$ cat src/rtl/bicubic_tap_sequencer_if.sv
// Pixel stream, tap/table bus and output stream between the window fetch,
// the shared bicubic weight tables and the output pixel writer.
interface bicubic_tap_sequencer_if #(
  parameter int DW = 8,
  parameter int SW = 15
);
  logic [DW-1:0] pix_in;
  logic          pix_valid;
  logic          pix_ready;
  logic [1:0]    h_phase;
  logic [1:0]    v_phase;
  logic [DW-1:0] tap_0;
  logic [DW-1:0] tap_1;
  logic [DW-1:0] tap_2;
  logic [DW-1:0] tap_3;
  logic [1:0]    tbl_sel;
  logic          tap_valid;
  logic [SW-1:0] weight_sum;
  logic [DW-1:0] out_pix;
  logic          out_valid;
  logic          out_ready;
  logic          busy;

  modport slave (
    input  pix_in, pix_valid, h_phase, v_phase, weight_sum, out_ready,
    output pix_ready, tap_0, tap_1, tap_2, tap_3, tbl_sel, tap_valid,
           out_pix, out_valid, busy
  );

  modport master (
    output pix_in, pix_valid, h_phase, v_phase, weight_sum, out_ready,
    input  pix_ready, tap_0, tap_1, tap_2, tap_3, tbl_sel, tap_valid,
           out_pix, out_valid, busy
  );
endinterface

$ cat src/rtl/bicubic_tap_sequencer.sv
// Sequences a 4x4 window through the shared 4-tap weight tables: four
// horizontal row passes, one vertical pass, one output pixel per window.
//
// state | meaning
// IDLE  | waiting for p0, latches h/v phase with it
// LOAD  | collecting p1..p15
// HPASS | rows issued one per cycle, h[k] captured LAT cycles later
// VPASS | h[0..3] issued once, result captured LAT cycles later
// OUT   | out_pix held until out_ready
module bicubic_tap_sequencer #(
  parameter int DW   = 8,
  parameter int SW   = 15,
  parameter int FRAC = 7,
  parameter int LAT  = 1
) (
  input logic                    clk,
  input logic                    rst,
  bicubic_tap_sequencer_if.slave bus
);
  localparam logic [2:0] S_IDLE  = 3'd0;
  localparam logic [2:0] S_LOAD  = 3'd1;
  localparam logic [2:0] S_HPASS = 3'd2;
  localparam logic [2:0] S_VPASS = 3'd3;
  localparam logic [2:0] S_OUT   = 3'd4;

  localparam logic [3:0] LAT_C  = 4'(LAT);
  localparam logic [3:0] H_LAST = 4'(3 + LAT);
  localparam logic [SW:0] RND   = (SW+1)'(1) << (FRAC - 1);
  localparam logic [SW:0] PMAX  = (SW+1)'((1 << DW) - 1);

  // One extra bit so the rounding add can never wrap before the clamp.
  function automatic logic [DW-1:0] sat(input logic [SW-1:0] x);
    logic [SW:0] r;
    r = ({1'b0, x} + RND) >> FRAC;
    return (r > PMAX) ? {DW{1'b1}} : r[DW-1:0];
  endfunction

  logic [2:0]    state_q, state_d;
  logic [3:0]    cnt_q, cnt_d;
  logic [3:0]    cyc_q, cyc_d;
  logic [DW-1:0] pix_q [16];
  logic [DW-1:0] h_q [4];
  logic [1:0]    hph_q, vph_q;
  logic [DW-1:0] out_pix_q;
  logic          out_valid_q;

  logic          pix_ready;
  logic          pix_acc;
  logic [1:0]    hidx;
  logic [DW-1:0] tap_c [4];
  logic          tap_valid_c;
  logic [1:0]    tbl_sel_c;

  assign pix_ready = (state_q == S_IDLE) || (state_q == S_LOAD);
  assign pix_acc   = bus.pix_valid && pix_ready;
  assign hidx      = 2'(cyc_q - LAT_C);

  always_comb begin
    state_d = state_q;
    cnt_d   = cnt_q;
    cyc_d   = cyc_q;
    case (state_q)
      S_IDLE: begin
        if (pix_acc) begin
          state_d = S_LOAD;
          cnt_d   = 4'd1;
        end
      end
      S_LOAD: begin
        if (pix_acc) begin
          cnt_d = cnt_q + 4'd1;
          if (cnt_q == 4'd15) begin
            state_d = S_HPASS;
            cnt_d   = 4'd0;
            cyc_d   = 4'd0;
          end
        end
      end
      S_HPASS: begin
        cyc_d = cyc_q + 4'd1;
        if (cyc_q == H_LAST) begin
          state_d = S_VPASS;
          cyc_d   = 4'd0;
        end
      end
      S_VPASS: begin
        cyc_d = cyc_q + 4'd1;
        if (cyc_q == LAT_C) begin
          state_d = S_OUT;
          cyc_d   = 4'd0;
        end
      end
      S_OUT: begin
        if (bus.out_ready) state_d = S_IDLE;
      end
      default: state_d = S_IDLE;
    endcase
  end

  always_comb begin
    for (int j = 0; j < 4; j++) tap_c[j] = '0;
    tap_valid_c = 1'b0;
    tbl_sel_c   = 2'd0;
    case (state_q)
      S_HPASS: begin
        tbl_sel_c = hph_q;
        if (cyc_q < 4'd4) begin
          tap_valid_c = 1'b1;
          for (int j = 0; j < 4; j++) tap_c[j] = pix_q[{cyc_q[1:0], 2'(j)}];
        end
      end
      S_VPASS: begin
        tbl_sel_c = vph_q;
        if (cyc_q == 4'd0) begin
          tap_valid_c = 1'b1;
          for (int j = 0; j < 4; j++) tap_c[j] = h_q[j];
        end
      end
      default: ;
    endcase
  end

  always_ff @(posedge clk or negedge rst) begin
    if (!rst) begin
      state_q     <= S_IDLE;
      cnt_q       <= '0;
      cyc_q       <= '0;
      hph_q       <= '0;
      vph_q       <= '0;
      out_pix_q   <= '0;
      out_valid_q <= 1'b0;
      for (int i = 0; i < 16; i++) pix_q[i] <= '0;
      for (int i = 0; i < 4; i++) h_q[i] <= '0;
    end else begin
      state_q <= state_d;
      cnt_q   <= cnt_d;
      cyc_q   <= cyc_d;
      if (pix_acc) pix_q[cnt_q] <= bus.pix_in;
      if (state_q == S_IDLE && pix_acc) begin
        hph_q <= bus.h_phase;
        vph_q <= bus.v_phase;
      end
      if (state_q == S_HPASS && cyc_q >= LAT_C) h_q[hidx] <= sat(bus.weight_sum);
      if (state_q == S_VPASS && cyc_q == LAT_C) begin
        out_pix_q   <= sat(bus.weight_sum);
        out_valid_q <= 1'b1;
      end
      if (state_q == S_OUT && bus.out_ready) out_valid_q <= 1'b0;
    end
  end

  assign bus.pix_ready = pix_ready;
  assign bus.tap_0     = tap_c[0];
  assign bus.tap_1     = tap_c[1];
  assign bus.tap_2     = tap_c[2];
  assign bus.tap_3     = tap_c[3];
  assign bus.tap_valid = tap_valid_c;
  assign bus.tbl_sel   = tbl_sel_c;
  assign bus.out_pix   = out_pix_q;
  assign bus.out_valid = out_valid_q;
  assign bus.busy      = (state_q != S_IDLE);
endmodule

$ cat src/flat_wrapper.sv
// flat-port wrapper written by rule: the top's interface ports become plain ports
module bicubic_tap_sequencer_flat 
#(
  parameter int DW   = 8,
  parameter int SW   = 15,
  parameter int FRAC = 7,
  parameter int LAT  = 1
)
  (clk, rst, bus_pix_in, bus_pix_valid, bus_h_phase, bus_v_phase, bus_weight_sum, bus_out_ready, bus_pix_ready, bus_tap_0, bus_tap_1, bus_tap_2, bus_tap_3, bus_tbl_sel, bus_tap_valid, bus_out_pix, bus_out_valid, bus_busy);
  bicubic_tap_sequencer_if #(.DW(DW), .SW(SW)) bus_i ();
  input logic clk;
  input logic rst;
  input wire logic [$bits(bus_i.pix_in)-1:0] bus_pix_in;
  input wire logic [$bits(bus_i.pix_valid)-1:0] bus_pix_valid;
  input wire logic [$bits(bus_i.h_phase)-1:0] bus_h_phase;
  input wire logic [$bits(bus_i.v_phase)-1:0] bus_v_phase;
  input wire logic [$bits(bus_i.weight_sum)-1:0] bus_weight_sum;
  input wire logic [$bits(bus_i.out_ready)-1:0] bus_out_ready;
  output wire logic [$bits(bus_i.pix_ready)-1:0] bus_pix_ready;
  output wire logic [$bits(bus_i.tap_0)-1:0] bus_tap_0;
  output wire logic [$bits(bus_i.tap_1)-1:0] bus_tap_1;
  output wire logic [$bits(bus_i.tap_2)-1:0] bus_tap_2;
  output wire logic [$bits(bus_i.tap_3)-1:0] bus_tap_3;
  output wire logic [$bits(bus_i.tbl_sel)-1:0] bus_tbl_sel;
  output wire logic [$bits(bus_i.tap_valid)-1:0] bus_tap_valid;
  output wire logic [$bits(bus_i.out_pix)-1:0] bus_out_pix;
  output wire logic [$bits(bus_i.out_valid)-1:0] bus_out_valid;
  output wire logic [$bits(bus_i.busy)-1:0] bus_busy;
  assign bus_i.pix_in = bus_pix_in;
  assign bus_i.pix_valid = bus_pix_valid;
  assign bus_i.h_phase = bus_h_phase;
  assign bus_i.v_phase = bus_v_phase;
  assign bus_i.weight_sum = bus_weight_sum;
  assign bus_i.out_ready = bus_out_ready;
  assign bus_pix_ready = bus_i.pix_ready;
  assign bus_tap_0 = bus_i.tap_0;
  assign bus_tap_1 = bus_i.tap_1;
  assign bus_tap_2 = bus_i.tap_2;
  assign bus_tap_3 = bus_i.tap_3;
  assign bus_tbl_sel = bus_i.tbl_sel;
  assign bus_tap_valid = bus_i.tap_valid;
  assign bus_out_pix = bus_i.out_pix;
  assign bus_out_valid = bus_i.out_valid;
  assign bus_busy = bus_i.busy;
  bicubic_tap_sequencer #(.DW(DW), .SW(SW), .FRAC(FRAC), .LAT(LAT)) u_core (.clk(clk), .rst(rst), .bus(bus_i));
endmodule
$ cat config.mk
export PLATFORM = asap7
export DESIGN_NAME = bicubic_tap_sequencer_flat
export DESIGN_NICKNAME = d
export VERILOG_FILES = /design/src/rtl/bicubic_tap_sequencer_if.sv /design/src/rtl/bicubic_tap_sequencer.sv /design/src/flat_wrapper.sv
export SDC_FILE = /design/constraint.sdc
export NUM_CORES = 1
export LEC_CHECK = 0
export BUFFER_PORTS_ARGS = -buffer_cell BUFx3_ASAP7_75t_R
export CORE_AREA = 2 2 16.8 22.8
export CORNER = BC
export CTS_CLUSTER_SIZE = 14
export DETAILED_ROUTE_END_ITERATION = 8
export DIE_AREA = 0 0 18.8 24.8
export GPL_TIMING_DRIVEN = 0
export PLACE_DENSITY = 0.69
export SYNTH_ARGS = -nofsm -noshare
export SYNTH_HDL_FRONTEND = slang
export SYNTH_SLANG_ARGS = --single-unit
$ cat constraint.sdc
# times in ps, capacitances in fF
create_clock -name clk -period 250 [get_ports clk]
set_input_delay 25 -clock clk [delete_from_list [all_inputs] [get_ports clk]]
set_output_delay 25 -clock clk [all_outputs]
set_load 2 [all_outputs]
==> run_results.csv <==
group,metric,value,unit
routing,drt_first_iter_violations,223,
setup_path,cpMostUsedCell,"BUFx12f",
clocking,h-tree-depth,4,
die,num_rows,76,
routing,drt-total-wl,3740,um
placement,dp_hpwl,2690,um
global_route,overflow,0,
timing,period_share,111,%
power,irDropWorstVdd,7.92,mV
routing,route.m3.wl,2040,um
die,die_x,18.8,um
timing,clock.fmax,3.62,GHz
clocking,clock-root-buffer,"BUFx4",
finish,area_growth,21.4,%
setup_path,crit_path_end_kind,"primary output",
power,power.leakage,112,nW
die,fp.dieH,24.8,um
clocking,clock_latency,66,ps
setup_path,r2r_cells,8,
power,p_sw,0.00163,W
finish,drive_gt1_share,36.1,%
setup_path,worstPathArrival,252,ps
setup_path,worstPathCellList,"BUFx6f -> BUFx12f -> BUFx12f -> NAND2x1 -> OA211x2 -> AO21x1 -> AO22x1 -> BUFx3",
routing,postRouteAntennaNets,0,
setup_path,cp_data_required_time,225,ps
power,p_sw_share,33.4,%
timing,worstMarginPinSlew,169,ps
clocking,clock_sinks,184,
synthesis,yosysWarnings,1,
synthesis,synthArstFlopShare,100,%
synthesis,netlist_area,150,um^2
synthesis,synthesis.instances,1019,
power,power.density,26900,mW/mm^2
finish,finish.net_count,1386,
job,cap_violations,0,
setup_path,critPathSlowestCell,"DFFASRHQNx1",
setup_path,worst-path-max-fanout,7,
finish,diodes,0,
global_route,grt_pass1_wl,5620,um
die,coreArea,303,um^2
placement,place_ws,21.1,ps
setup_path,path_class,"reg -> out",
global_route,grt_usage,9.79,%
setup_path,crit_path_start_kind,"register",
power,p_seq_share,39.4,%
power,combPwrFrac,40.5,%
die,die_area,466,um^2
placement,numPortBuffers,69,
routing,post_drt_wl_per_cell,2.46,um
routing,via_per_inst,7.11,
synthesis,synth_ff_type,"DFFASRHQNx1",
clocking,cts.clk_slew.worst_paths,14,ps
synthesis,synth_cell_types,36,
timing,rsz0062_at_grt,"true",
routing,drcViolationCount,0,
routing,vias,10800,
routing,m4_length,395,um
timing,worst_slack,-26.6,ps
clocking,cts_tree,"done",
synthesis,syn_avg_cell_area,0.147,um^2
synthesis,synth_seq_cells,184,
outcome,violations,"negative setup slack",
timing,finalMaxSlewViolations,0,
global_route,grt_max_degree,78,
timing,setup_violations,33,
setup_path,max_stage_delay,43,ps
synthesis,yosysSeqAreaShare,46.6,%
timing,fin_worst_skew,4.73,ps
timing,hold_violations,0,
placement,gp_congestion,0.604,
worst_hold_path,min_path_type,"in -> reg",
timing,relSlewSlack,47.2,%
timing,fin_crit,277,ps
power,internal_power,0.00326,W
global_route,first_global_vias,9518,
routing,m2Wirelength,1210,um
worst_hold_path,whs_path_depth,4,
outcome,status,"finished with violations",
finish,layout_common_cells,"184 x DFFASRHQNx1, 184 x TIEHIx1, 161 x NAND2x1, 124 x OA21x2, 99 x BUFx3",
clocking,cts_buffers,17,
clocking,clk_path_buf_depth,2,
routing,firstDrtPassIters,3,
die,top_level_ports,77,
die,start_util,49.5,%
power,p_clk_share,20.1,%
power,finalPower,0.00489,W
## state kept, by name, indices dropped and copies added (netlist names), 2 cells and up
| name | cells |
|---|---|
| u_core.h_q | 32 |
| u_core.bus.out_pix | 8 |
| u_core.vph_q | 2 |
| u_core.pix_q | 128 |
| u_core.state_q | 3 |
| u_core.hph_q | 2 |
| u_core.cyc_q | 4 |
| u_core.cnt_q | 4 |
## power groups by stage
stage | combinational [W] | sequential, W | clock (W)
detailed placement | 0.00188 | 0.00195 | 0
global placement | 0.00186 | 0.00196 | 0
global route | 0.00205 | 0.00195 | 0.00102
floorplan | 0.00161 | 0.00190 | 0
CTS | 0.00195 | 0.00193 | 0.000985
finish | 0.00198 | 0.00193 | 0.000982
## cell usage after synthesis (all sizes together) (2+ instances only)
library cell | instances | area share [%]
NAND3 | 4 | 0.60
OA21 | 124 | 8.4
AND3 | 18 | 1.1
NOR2 | 61 | 3.6
OAI22 | 3 | 0.29
OA211 | 33 | 2.6
NAND2 | 162 | 9.5
OR4 | 10 | 0.68
INV | 88 | 2.6
OR3 | 8 | 0.47
AND5 | 5 | 0.74
OR5 | 8 | 0.62
AND4 | 6 | 0.41
OR2 | 36 | 2.1
BUF | 88 | 7.1
AO21 | 91 | 5.4
OAI21 | 37 | 2.9
XNOR2 | 2 | 0.21
AOI21 | 4 | 0.31
AO22 | 33 | 2.9
DFFASRHQN | 184 | 47
AND2 | 9 | 0.56
## worst max-delay path, delay by kind of cell (launching register included)
family	cells	cell delay, ps
buffers and inverters	4	64
AO/OA/AOI/OAI	3	66
flip-flops	1	43
AND/OR/NAND/NOR	1	6
## per-stage QoR
stage / instances / TNS, ps / utilization [%] / area (um^2) / hold WS (ps)
after CTS: 1515 / -793 / 59.8 / 181 / 0.203
after global routing: 1520 / -1038 / 60.2 / 182 / 0.487
after detailed placement: 1425 / 0 / 55.9 / 169 / 33.0
after floorplan: 1202 / 0 / - / 158 / 8.10
final: 1520 / -765 / 60.2 / 182 / 1.55
after global placement: 1423 / 0 / 55.6 / 168 / 33.1
## final timing paths
| check | start | endpoint | slack [ps] |
|---|---|---|---|
| setup / recovery | u_core.cyc_q[1] | bus_tap_2[1] | -27 |
| hold / removal | bus_weight_sum[11] | u_core.h_q[13] | 2 |
| setup reg to reg | u_core.state_q[2] | u_core.pix_q[22] | 26 |
| hold reg to reg | u_core.bus.out_valid | u_core.bus.out_valid | 42 |
| max in group asynchronous | rst | u_core.pix_q[20] | 155 |
| min in group asynchronous | rst | u_core.pix_q[66] | 8 |
## what timing repair did
action	in CTS	in global routing
setup buffers	13	5
gates cloned	3	0
hold buffers	42	0
endpoints found under the setup margin	35	35
endpoints found under the hold margin	129	0
gates resized for setup	60	19
pin swaps	12	7
## metal layers
layer / global-route usage [%] / share of wire, %
M2: 20.3 / 32
M5: 2.34 / 2.5
M6: 0 / 0
M7: 0 / 0
M4: 2.82 / 11
M3: 21.9 / 54
## cell families after synthesis
kind of cell / Yosys count / synth area share, %
AOI/OAI and AO/OA: 329 / 23.3
and+or+nand+nor: 327 / 20.3
DFF: 184 / 46.6
buffers and inverters: 176 / 9.64
xor gates and xnor gates: 2 / 0.214
other: 1 / 0.0292
## area by class of cell
cell class                      count  area (um^2)
Clock inverter                      7        0.627
Fill cell                        1645          121
Buffer                             88         12.0
Clock buffer                       25         4.88
Tie cell                          184         8.05
Tap cell                          152         4.43
Inverter                           88         3.91
Multi-Input combinational cell    658         66.1
Timing Repair Buffer              134         12.3
Sequential cell                   184         69.8
(Power assumes the default switching activity.)
